<file path="config.mk">
export PLATFORM = ihp-sg13g2
export DESIGN_NAME = mem_arbiter_2p
export DESIGN_NICKNAME = d
export VERILOG_FILES = /design/src/rtl/mem_arbiter_2p.sv
export SDC_FILE = /design/constraint.sdc
export NUM_CORES = 1
export LEC_CHECK = 0
export BUFFER_PORTS_ARGS = -buffer_cell sg13g2_buf_1
export CORE_MARGIN = 20
export CORE_UTILIZATION = 51
export DETAILED_ROUTE_END_ITERATION = 12
export PLACE_DENSITY = 0.92
export SYNTH_ARGS = -nofsm -noshare
export SYNTH_HDL_FRONTEND = slang
export SYNTH_SLANG_ARGS = --single-unit
</file>
<file path="constraint.sdc">
create_clock -name clk -period 1.56 [get_ports clk]
set_input_delay 0.156 -clock clk [delete_from_list [all_inputs] [get_ports clk]]
set_output_delay 0.156 -clock clk [all_outputs]
set_load 0.01 [all_outputs]
</file>
<file path="src/rtl/mem_arbiter_2p.sv">
// mem_arbiter_2p: two-requester round-robin arbiter/sequencer for an 8x8 negedge-clocked memory
// Ports: clk, reset (async, active-high); req_valid/req_ready/req_op[1:0], req_addr0/1, req_wdata0/1 (command side);
//        rsp_valid[1:0], rsp_rdata (one-cycle completion); mem_op/mem_addr/mem_wdata out, mem_rdata in (memory side).
// Optional: MEM_ARB_STATS_EN adds stat_clr, stat_cnt0, stat_cnt1 (saturating per-requester accept counters).
module mem_arbiter_2p #(
  parameter int ADDR_W = 3,
  parameter int DATA_W = 8
`ifdef MEM_ARB_STATS_EN
  , parameter int CNT_W = 16
`endif
) (
  input  logic              clk,
  input  logic              reset,
  input  logic [1:0]        req_valid,
  output logic [1:0]        req_ready,
  input  logic [1:0]        req_op,
  input  logic [ADDR_W-1:0] req_addr0,
  input  logic [ADDR_W-1:0] req_addr1,
  input  logic [DATA_W-1:0] req_wdata0,
  input  logic [DATA_W-1:0] req_wdata1,
  output logic [1:0]        rsp_valid,
  output logic [DATA_W-1:0] rsp_rdata,
  output logic              mem_op,
  output logic [ADDR_W-1:0] mem_addr,
  output logic [DATA_W-1:0] mem_wdata,
  input  logic [DATA_W-1:0] mem_rdata
`ifdef MEM_ARB_STATS_EN
  , input  logic             stat_clr,
  output logic [CNT_W-1:0]   stat_cnt0,
  output logic [CNT_W-1:0]   stat_cnt1
`endif
);
  typedef enum logic {IDLE, ACCESS} state_t;
  state_t state, state_nx;
  logic grant, last_grant, cur_grant, fire;
  // ready is gated by reset so it drops the instant reset is asserted, not at the next edge
  always_comb begin
    grant = &req_valid ? ~last_grant : req_valid[1];
    req_ready = (state == IDLE && !reset && |req_valid) ? {grant, ~grant} : 2'b00;
    fire = |req_ready;
    state_nx = (state == IDLE && fire) ? ACCESS : IDLE;
  end
  always_ff @(posedge clk or posedge reset)
    if (reset) state <= IDLE;
    else state <= state_nx;
  // mem_op doubles as the captured op of the access in flight
  always_ff @(posedge clk or posedge reset) begin
    if (reset) begin
      rsp_valid <= 2'b00;
      rsp_rdata <= '0;
      mem_op <= 1'b0;
      mem_addr <= '0;
      mem_wdata <= '0;
      cur_grant <= 1'b0;
      last_grant <= 1'b1;
    end else begin
      rsp_valid <= 2'b00;
      if (fire) begin
        mem_op <= req_op[grant];
        mem_addr <= grant ? req_addr1 : req_addr0;
        mem_wdata <= grant ? req_wdata1 : req_wdata0;
        cur_grant <= grant;
        last_grant <= grant;
      end
      if (state == ACCESS) begin
        mem_op <= 1'b0;
        rsp_valid <= {cur_grant, ~cur_grant};
        rsp_rdata <= mem_op ? '0 : mem_rdata;
      end
    end
  end
`ifdef MEM_ARB_STATS_EN
  always_ff @(posedge clk or posedge reset) begin
    if (reset || stat_clr) begin
      stat_cnt0 <= '0;
      stat_cnt1 <= '0;
    end else begin
      if (req_ready[0] && !(&stat_cnt0)) stat_cnt0 <= stat_cnt0 + 1'b1;
      if (req_ready[1] && !(&stat_cnt1)) stat_cnt1 <= stat_cnt1 + 1'b1;
    end
  end
`endif
endmodule

</file>
== Yosys cells after proc, flatten, opt, wreduce, memory -nomap -nowiden ==
Index checks and enable logic that the tools add are counted.

* Multiplexer cells: 11
* $lt $le $gt $ge: 1
* Reductions and logical operators: 8
* Bitwise operators: 4

{| class="wikitable"
|+ Operators with widths
! operator !! count
|-
| two-way mux 8 bit || 2
|-
| two-way mux 1 bit || 6
|-
| two-way mux 2 bit || 2
|-
| inverter 1 bit || 4
|-
| OR reduction 2 bit || 2
|-
| logical AND 1 bit || 3
|-
| two-way mux 3 bit || 1
|-
| < comparator 1 x 2 -> 1 bit, second input constant || 1
|-
| AND reduction 2 bit || 1
|-
| nonzero test 2 bit || 1
|-
| zero test 1 bit || 1
|}

* Bits in registers: 25
* Logic and storage cells: 32
* Input bits: 36
* Output and inout port bits: 24

== Depth between registers and ports, before layout ==
Gate-level depths: netlist (run 1).

* Word-level depth: 7
* Depth in mapped cells: 5
* Gate-level depth less buffers: 3

== Worst setup path before layout (run 1) ==
OpenSTA, ideal clock, no wires.

* Path type: register -> register
* Start point: register state
* End point: register mem_addr[0]
* Stages on the path, launching flop included: 6
* Required time: 1433 ps
* Buffers on the path: 2
* Data arrival time: 616 ps
* Clock period less this slack: 744 ps
* Slack: 816 ps
* Library setup time: 127 ps
* Cell sequence: dfrbpq_1 -> or2_1 -> buf_4 -> buf_8 -> o21ai_1 -> nand3_1

* Word-level cells in the longest chain between the ends: 5

{| class="wikitable"
|+ Ends and longest elaborated chain
! what !! line !! text
|-
| from (decl) || 34 || <nowiki>state_t state, state_nx;</nowiki>
|-
| from (signal assigned) || 45 || <nowiki>else state <= state_nx;</nowiki>
|-
| inverter 1 bit || 39 || <nowiki>req_ready = (state == IDLE && !reset && |req_valid) ? {grant, ~grant} : 2'b00;</nowiki>
|-
| logical AND 1 bit (2 in a row) || 39 ||
|-
| two-way mux 2 bit || 39 ||
|-
| OR reduction 2 bit || 40 || <nowiki>fire = |req_ready;</nowiki>
|-
| to (signal assigned) || 60 || <nowiki>mem_addr <= grant ? req_addr1 : req_addr0;</nowiki>
|-
| to (decl) || 24 || <nowiki>output logic [ADDR_W-1:0] mem_addr,</nowiki>
|}

No other way between the ends.
A chain may end at the register's enable or synchronous reset.

== Worst setup path after layout (run 1) ==
* Start point: register state
* End point: register mem_wdata[2]

* Word-level cells in the longest chain between the ends: 5

{| class="wikitable"
|+ Ends and longest elaborated chain
! what !! line !! text
|-
| inverter 1 bit || 39 ||
|-
| logical AND 1 bit (2 in a row) || 39 ||
|-
| two-way mux 2 bit || 39 ||
|-
| OR reduction 2 bit || 40 ||
|-
| to (signal assigned) || 61 || <nowiki>mem_wdata <= grant ? req_wdata1 : req_wdata0;</nowiki>
|-
| to (decl) || 25 || <nowiki>output logic [DATA_W-1:0] mem_wdata,</nowiki>
|}

No other way between the ends.

==> results of run 1 <==
[cell type report]
cell class / instances / area [um^2] / share of cell area (%)
Multi-Input combinational cell: 73 / 735 / 28.1
Clock inverter: 3 / 16.3 / 0.624
Inverter: 12 / 65.3 / 2.50
Clock buffer: 5 / 45.4 / 1.73
Sequential cell: 25 / 1220 / 46.8
Timing Repair Buffer: 73 / 530 / 20.2
[per-layer routing]
metal	up-vias	part of all wire (%)	routed length (um)	global-route usage [%]
Metal5	-	0	0	0
Metal4	0	5.0	257	0
Metal3	42	49	2480	10.3
Metal2	539	46	2370	16.8
Metal1	599	-	-	-
[where the power goes]
group | internal [mW] | switching, mW
clock network | 0.0704 | 0.131
logic | 0.0936 | 0.141
registers | 0.998 | 0.0393
total | 1.16 | 0.312
[kinds of logic after synthesis]
group	after synthesis	synth area share (%)
and+or+nand+nor	49	22.7
buffers and inverters	21	9.09
AOI/OAI and AO/OA	24	11.4
DFF	25	56.8
[worst paths after layout]
check	start	endpoint	slack [ns]	cells after the start
max in group asynchronous	reset	rsp_rdata[3]$_DFFE_PP0P_	1.01	3
min in group asynchronous	reset	state$_DFF_PP0_	0.25	2
worst max register to register	state$_DFF_PP0_	mem_wdata[2]$_DFFE_PP0P_	0.45	5
worst max-delay path	state$_DFF_PP0_	mem_wdata[2]$_DFFE_PP0P_	0.45	5
worst min-delay path	req_op[0]	mem_op$_DFFE_PP0P_	0.12	3
worst min register to register	cur_grant$_DFFE_PP0P_	rsp_valid[0]$_DFF_PP0_	0.30	1
[cells in the mapped netlist (all sizes together)]
master and count:
a22oi 8, nand3 11, a21o 2, dfrbpq 25, and3 1, nand2 4, and2 2, buf 9
inv 12, a221oi 1, o21ai 13, nor3 1, nand4 22, nand2b 2, nor2b 2, or2 1
nor2 3
[worst max-delay path, cell delays in order (launching register included)]
cell	delay (ns)
dfrbpq_1	0.25
nor2_2	0.15
buf_1	0.18
buf_1	0.18
nand4_1	0.15
nand3_1	0.07
[flip-flops by register name (all words and copies together) (netlist names)]
register,flops
mem_addr,3
cur_grant,1
last_grant,1
rsp_valid,2
rsp_rdata,8
mem_wdata,8
mem_op,1
state,1
[metrics by stage]
step | setup slack, ns | power, mW | cell area, um^2 | instances | utilization [%]
2_1_floorplan | 0.767 | 1.18 | 2160 | 119 | -
3_3_place_gp | 0.573 | 1.28 | 2550 | 183 | 65.2
3_5_place_dp | 0.504 | 1.29 | 2550 | 183 | 65.2
4_1_cts | 0.463 | 1.48 | 2620 | 191 | 66.8
5_1_grt | 0.335 | 1.53 | 2620 | 191 | 66.8
6_report | 0.454 | 1.47 | 2620 | 191 | 66.8
==> impl_metrics.toml, run 1 <==
[power_and_ir_drop]
irDropWorstVdd_mv = 4.48
p_leak_nw = 93.3
power_density_nw_per_um2 = 563

[timing]
drv_fanout = 0
max_freq_ghz = 0.904
worstMarginPinSlew_ns = 0.212
rsz0062_at_grt = "no"
hold_viol = 0
drv_slew = 0
skew_ns = 0.0150
finalSetupViolCount = 0
min_period_ns = 1.11
slew_headroom_pct = 91.6
setup_tns_ns = 0
fin_crit_sh_pct = 70.9
hold_slack_ns = 0.122

[route]
drtAntennaViolNets = 0
detail_route.vias_per_cell = 6.18
drc_errors = 0
wirelength_mm = 5.11
via_count = 1180
wl_per_cell_um = 26.7
dr.first_iter.drc_count = 94
first_pass_iters = 4

[grt]
grt_antenna_before_repair = 0
grt-ovfl-total = 0
grt_max_degree = 9
grt_first_pass_wirelength_mm = 7.80
grt_usage_pct = 6.58
grt_pass1_vias = 1146

[final_layout]
diodes = 0
nets = 226
drive_gt1_share_pct = 4.19
num-fill-cells = 200
syn2layout_area_growth_pct = 21.4
final_common_cell = "buf_1"
final_cell_mix = "73 x buf_1, 25 x dfrbpq_1, 22 x nand4_1"

[worst_setup_path]
crit_fanout = 8
startpoint_type = "register"
critPathRequiredTime_ns = 1.64
cp-end-kind = "register"
crit_arrival_ns = 1.19
path_class = "register to register"

[run_status]
status = "completed"

[clock_network]
clock_sinks = 25
clock_path_buffers = 2
clkTransAtPathRegs_ns = 0.08
ctsHoldBuffers = 0
root_buffer = "buf_2"
cts_tree = "built"
cts_max_level = 2
post-cts-setup-buffer-count = 0
insertion_delay_ns = 0.20
post_cts_resized = 0
numCtsBuffers = 5

[floorplan]
dieHeight_um = 105
core_area_um2 = 3920
die_x_um = 105
ios = 60
dieArea_um2 = 11000
nWellTaps = 0
rows = 16
start_util_pct = 55.0

[yosys]
syn_inst = 119
yosys_warnings = 1
seq_area_frac_synth_pct = 56.8
yosys-top-cells-area = "dfrbpq_1 57%, nand4_1 11%, o21ai_1 5.5%, nand3_1 4.6%, a22oi_1 4.0%"
synth_top_cell_area_share_pct = 56.8
synth.distinct_cells = 22
syn_nets = 155
syn_area_um2 = 2160
synth_top_area_cell = "dfrbpq_1"
postSynthAreaPerCell_um2 = 18.1
synth_seq_cells = 25

[flow_run]
cap_violations = 0

[placed_design]
place_congestion = 0.623
dp_hpwl_mm = 4.43
portBuffers = 59

[worst_hold_path]
hp-class = "primary input to register"
No activity file was read; power rests on OpenSTA's default activity.
==> inputs of run 2 (changes only) <==
--- a/config.mk
+++ b/config.mk
@@ -7,9 +7,9 @@
 export LEC_CHECK = 0
 export BUFFER_PORTS_ARGS = -buffer_cell sg13g2_buf_1
 export CORE_MARGIN = 20
-export CORE_UTILIZATION = 51
+export CORE_UTILIZATION = 47
 export DETAILED_ROUTE_END_ITERATION = 12
-export PLACE_DENSITY = 0.92
+export PLACE_DENSITY = 0.86
 export SYNTH_ARGS = -nofsm -noshare
 export SYNTH_HDL_FRONTEND = slang
 export SYNTH_SLANG_ARGS = --single-unit
==> constraint.sdc (replaced) <==
create_clock -name clk -period 1.08 [get_ports clk]
set_input_delay 0.108 -clock clk [delete_from_list [all_inputs] [get_ports clk]]
set_output_delay 0.108 -clock clk [all_outputs]
set_load 0.01 [all_outputs]
==> impl_metrics.toml, run 2 (synthesized netlist as in run 1, its figures left out) <==
[worst_setup_path]
crit_arrival_ns = 0.88
critPathRequiredTime_ns = 0.97
path_class = "register to output pin"
startpoint_type = "register"
crit_buf_inv = 1
cp-end-kind = "output pin"
max_stage_delay_ns = 0.24
crit_fanout = 6
cp_cell_sequence = "or2_1 -> nor3_2 -> buf_1"
cp_slowest_cell = "dfrbpq_1"
cp_top_family = "simple AND/OR/NAND/NOR gates"

[floorplan]
rows = 17
dieHeight_um = 108
dieArea_um2 = 11600
nWellTaps = 0
ios = 60
start_util_pct = 49.9
core_area_um2 = 4320
die_x_um = 108

[power_and_ir_drop]
p_leak_nw = 113
power_density_nw_per_um2 = 805
seq_power_share_pct = 70.4
switching_share_pct = 21.0
clkPwrFrac_pct = 13.5
p_int_mw = 1.68
switching_power_uw = 448
irDropWorstVdd_mv = 4.54
p_comb_share_pct = 16.0

[worst_hold_path]
hp-class = "primary input to register"

[clock_network]
clock_path_buffers = 2
cts_tree = "built"
clock_sinks = 25
root_buffer = "buf_2"
cts_max_level = 2
numCtsBuffers = 5
insertion_delay_ns = 0.21
post_cts_resized = 0
clkTransAtPathRegs_ns = 0.07

[final_layout]
diodes = 0
nets = 230
drive_gt1_share_pct = 4.10
syn2layout_area_growth_pct = 22.7
final_cell_mix = "77 x buf_1, 25 x dfrbpq_1, 22 x nand4_1"
postLayoutCellArea_um2 = 2650
final_common_cell = "buf_1"
finalNonFillerCells = 195
utilization_pct = 61.3
largestRegisters = "mem_wdata x8, rsp_rdata x8, mem_addr x3"

[route]
dr.first_iter.drc_count = 91
wl_per_cell_um = 26.0
first_pass_iters = 5
drc_errors = 0
wirelength_mm = 5.08
drtAntennaViolNets = 0
detail_route.vias_per_cell = 5.87
via_count = 1144

[timing]
finalSetupViolCount = 0
worstMarginPinSlew_ns = 0.234
max_freq_ghz = 1.01
drv_slew = 0
drv_fanout = 0
fin_crit_sh_pct = 91.4
setup_tns_ns = 0
rsz0062_at_grt = "no"
worst_slack_ns = 0.0928
slew_headroom_pct = 90.7
skew_ns = 0.00839
min_period_ns = 0.987
hold_viol = 0

[flow_run]
cap_violations = 0

[placed_design]
dp_cells = 184
portBuffers = 59
place_congestion = 0.553
dp_slack_ns = 0.140
dp_hpwl_mm = 4.31
place_area_um2 = 2560

[grt]
grt_first_pass_wirelength_mm = 7.50
grt_pass1_vias = 1093
grt-ovfl-total = 0
grt_max_degree = 9
grt_usage_pct = 6.18
grt_antenna_before_repair = 0

[run_status]
status = "completed"
==> run 2: changes by cell type in the layout (fill, tap and decap cells not counted) <==
| cell | before | now |
|---|---|---|
| buf_1 | 73 | 77 |
==> run 2: final cells by class <==
cell class	instances	area (um^2)
Clock buffer	5	45.4
Sequential cell	25	1220
Fill cell	243	1670
Inverter	12	65.3
Timing Repair Buffer	77	559
Clock inverter	3	16.3
Multi-Input combinational cell	73	735
==> run 2: power by group through the flow <==
stage | registers (mW) | logic [mW] | clock network [mW]
after CTS | 1.50 | 0.343 | 0.302
after global placement | 1.52 | 0.329 | 0
after floorplan | 1.54 | 0.166 | 0
after global routing | 1.51 | 0.382 | 0.328
final | 1.50 | 0.342 | 0.289
after detailed placement | 1.52 | 0.343 | 0
==> run 2: what timing repair did <==
item	CTS	global route
hold buffers	0	0
setup buffers	0	3
endpoints found under the setup margin	0	1
==> run 2: final timing paths <==
kind                                       start                  endpoint  slack (ns)  cells past startpoint
hold / removal                      mem_rdata[5]  rsp_rdata[5]$_DFFE_PP0P_        0.07                      3
setup / recovery                 state$_DFF_PP0_              req_ready[1]        0.09                      3
setup reg to reg                 state$_DFF_PP0_  mem_wdata[1]$_DFFE_PP0P_        0.10                      5
hold reg to reg            cur_grant$_DFFE_PP0P_    rsp_valid[0]$_DFF_PP0_        0.27                      1
min in group asynchronous                  reset    rsp_valid[0]$_DFF_PP0_        0.24                      2
max in group asynchronous                  reset   mem_addr[1]$_DFFE_PP0P_        0.55                      3
==> run 2: stage by stage <==
| stage | power, mW | hold WS, ns |
|---|---|---|
| after floorplan | 1.71 | 0.217 |
| after global placement | 1.85 | 0.256 |
| after detailed placement | 1.87 | 0.255 |
| after CTS | 2.15 | 0.0586 |
| after global routing | 2.22 | 0.0517 |
| final | 2.13 | 0.0694 |
==> run 2: worst reg2reg max path: stages, from the launching register on <==
cell and delay, ns:
dfrbpq_1 0.24, nor2_2 0.15, buf_1 0.13, buf_1 0.14
nand4_1 0.14, nand3_1 0.07
==> run 2: per-layer routing <==
| layer | GRT usage [%] | vias to the layer above | routed length [um] |
|---|---|---|---|
| Metal5 | 0 | - | 0 |
| Metal3 | 8.55 | 41 | 2180 |
| Metal4 | 0.172 | 0 | 175 |
| Metal2 | 17.2 | 500 | 2720 |
| Metal1 | - | 603 | - |
==> inputs of run 3 (changes only) <==
--- a/config.mk
+++ b/config.mk
@@ -6,8 +6,10 @@
 export NUM_CORES = 1
 export LEC_CHECK = 0
 export BUFFER_PORTS_ARGS = -buffer_cell sg13g2_buf_1
+export CELL_PAD_IN_SITES_DETAIL_PLACEMENT = 1
+export CELL_PAD_IN_SITES_GLOBAL_PLACEMENT = 1
 export CORE_MARGIN = 20
-export CORE_UTILIZATION = 47
+export CORE_UTILIZATION = 36
 export DETAILED_ROUTE_END_ITERATION = 12
 export PLACE_DENSITY = 0.86
 export SYNTH_ARGS = -nofsm -noshare
==> impl_metrics.toml, run 3 (synthesized netlist as in run 1, its figures left out) <==
[run_status]
status = "completed"

[worst_setup_path]
startpoint_type = "register"
critPathRequiredTime_ns = 0.97
path_class = "register to output pin"
cp-end-kind = "output pin"
crit_arrival_ns = 0.86
crit_fanout = 8

[timing]
skew_ns = 0.00502
fin_crit_sh_pct = 89.3
slew_headroom_pct = 90.3
worstMarginPinSlew_ns = 0.244
max_freq_ghz = 1.04
drv_slew = 0
rsz0062_at_grt = "no"
hold_viol = 0
finalSetupViolCount = 0
drv_fanout = 0
setup_tns_ns = 0
min_period_ns = 0.965

[worst_hold_path]
hp-class = "primary input to register"

[placed_design]
dp_cells = 184
place_congestion = 0.546
place_area_um2 = 2570
portBuffers = 59
dp_hpwl_mm = 4.77

[grt]
grt-ovfl-total = 0
grt_antenna_before_repair = 0
grt_first_pass_wirelength_mm = 8.47
grt_max_degree = 9
grt_pass1_vias = 1196
grt_usage_pct = 5.58

[clock_network]
cts_max_level = 2
clkTransAtPathRegs_ns = 0.05
post_cts_resized = 0
insertion_delay_ns = 0.19
numCtsBuffers = 5
clock_sinks = 25
root_buffer = "buf_4"
clock_path_buffers = 2
post-cts-setup-buffer-count = 0
cts_tree = "built"
ctsHoldBuffers = 0

[final_layout]
postLayoutCellArea_um2 = 2660
largestRegisters = "mem_wdata x8, rsp_rdata x8, mem_addr x3"
final_cell_mix = "72 x buf_1, 25 x dfrbpq_1, 22 x nand4_1"
diodes = 0
syn2layout_area_growth_pct = 23.4
finalNonFillerCells = 192
final_common_cell = "buf_1"
utilization_pct = 48.2
drive_gt1_share_pct = 5.21
nets = 227

[route]
drtAntennaViolNets = 0
wl_per_cell_um = 28.7
dr.first_iter.drc_count = 51
via_count = 1146
drc_errors = 0
wirelength_mm = 5.52
detail_route.vias_per_cell = 5.97
first_pass_iters = 4

[floorplan]
rows = 19
ios = 60
dieHeight_um = 117
start_util_pct = 39.1
core_area_um2 = 5520
nWellTaps = 0
dieArea_um2 = 13800
die_x_um = 117

[power_and_ir_drop]
p_leak_nw = 170
power_density_nw_per_um2 = 841
irDropWorstVdd_mv = 4.46

[flow_run]
cap_violations = 0
==> run 3: cell count changes in the layout (fill, tap and decap cells not counted) <==
cell   previous run  this run
buf_1            77        72
buf_2             5         1
buf_4             0         6
==> run 3: path summary, 6_finish.rpt <==
check / from / endpoint / slack (ns) / cells past startpoint
min in group asynchronous: reset / mem_op$_DFFE_PP0P_ / 0.25 / 2
hold / removal: mem_rdata[7] / rsp_rdata[7]$_DFFE_PP0P_ / 0.09 / 3
max in group asynchronous: reset / last_grant$_DFFE_PP1P_ / 0.52 / 3
setup reg to reg: state$_DFF_PP0_ / mem_addr[1]$_DFFE_PP0P_ / 0.13 / 4
setup / recovery: state$_DFF_PP0_ / req_ready[0] / 0.12 / 3
hold reg to reg: cur_grant$_DFFE_PP0P_ / rsp_valid[0]$_DFF_PP0_ / 0.26 / 1
==> run 3: where the power goes <==
part | switching [mW] | internal [mW]
clock | 0.201 | 0.180
combinational | 0.207 | 0.139
sequential | 0.0584 | 1.45
==> run 3: metal layers <==
metal | routed length, um | up-vias | GRT usage (%)
Metal1 | - | 602 | -
Metal2 | 3410 | 517 | 16.1
Metal3 | 2000 | 27 | 7.40
Metal4 | 106 | 0 | 0
Metal5 | 0 | - | 0
==> run 3: worst max-delay path, cell delays in order, from the launching register on <==
cell and delay [ns]:
dfrbpq_1 0.23, nor2_2 0.17, and3_1 0.17, buf_1 0.10
==> run 3: stage by stage <==
step / setup slack, ns / power (mW) / hold slack, ns
after floorplan: 0.335 / 1.71 / 0.217
after global placement: 0.187 / 1.86 / 0.255
after detailed placement: 0.152 / 1.88 / 0.253
after CTS: 0.0895 / 2.25 / 0.0843
after global routing: 0.0257 / 2.34 / 0.0877
final: 0.115 / 2.24 / 0.0875
==> run 3: cell type report <==
| cell class | count | area [um^2] |
|---|---|---|
| fill | 410 | 2860 |
| sequential | 25 | 1220 |
| multi-input combinational | 73 | 735 |
| timing repair buffer | 74 | 546 |
| clock buffer | 5 | 72.6 |
| inverter | 12 | 65.3 |
| clock inverter | 3 | 16.3 |
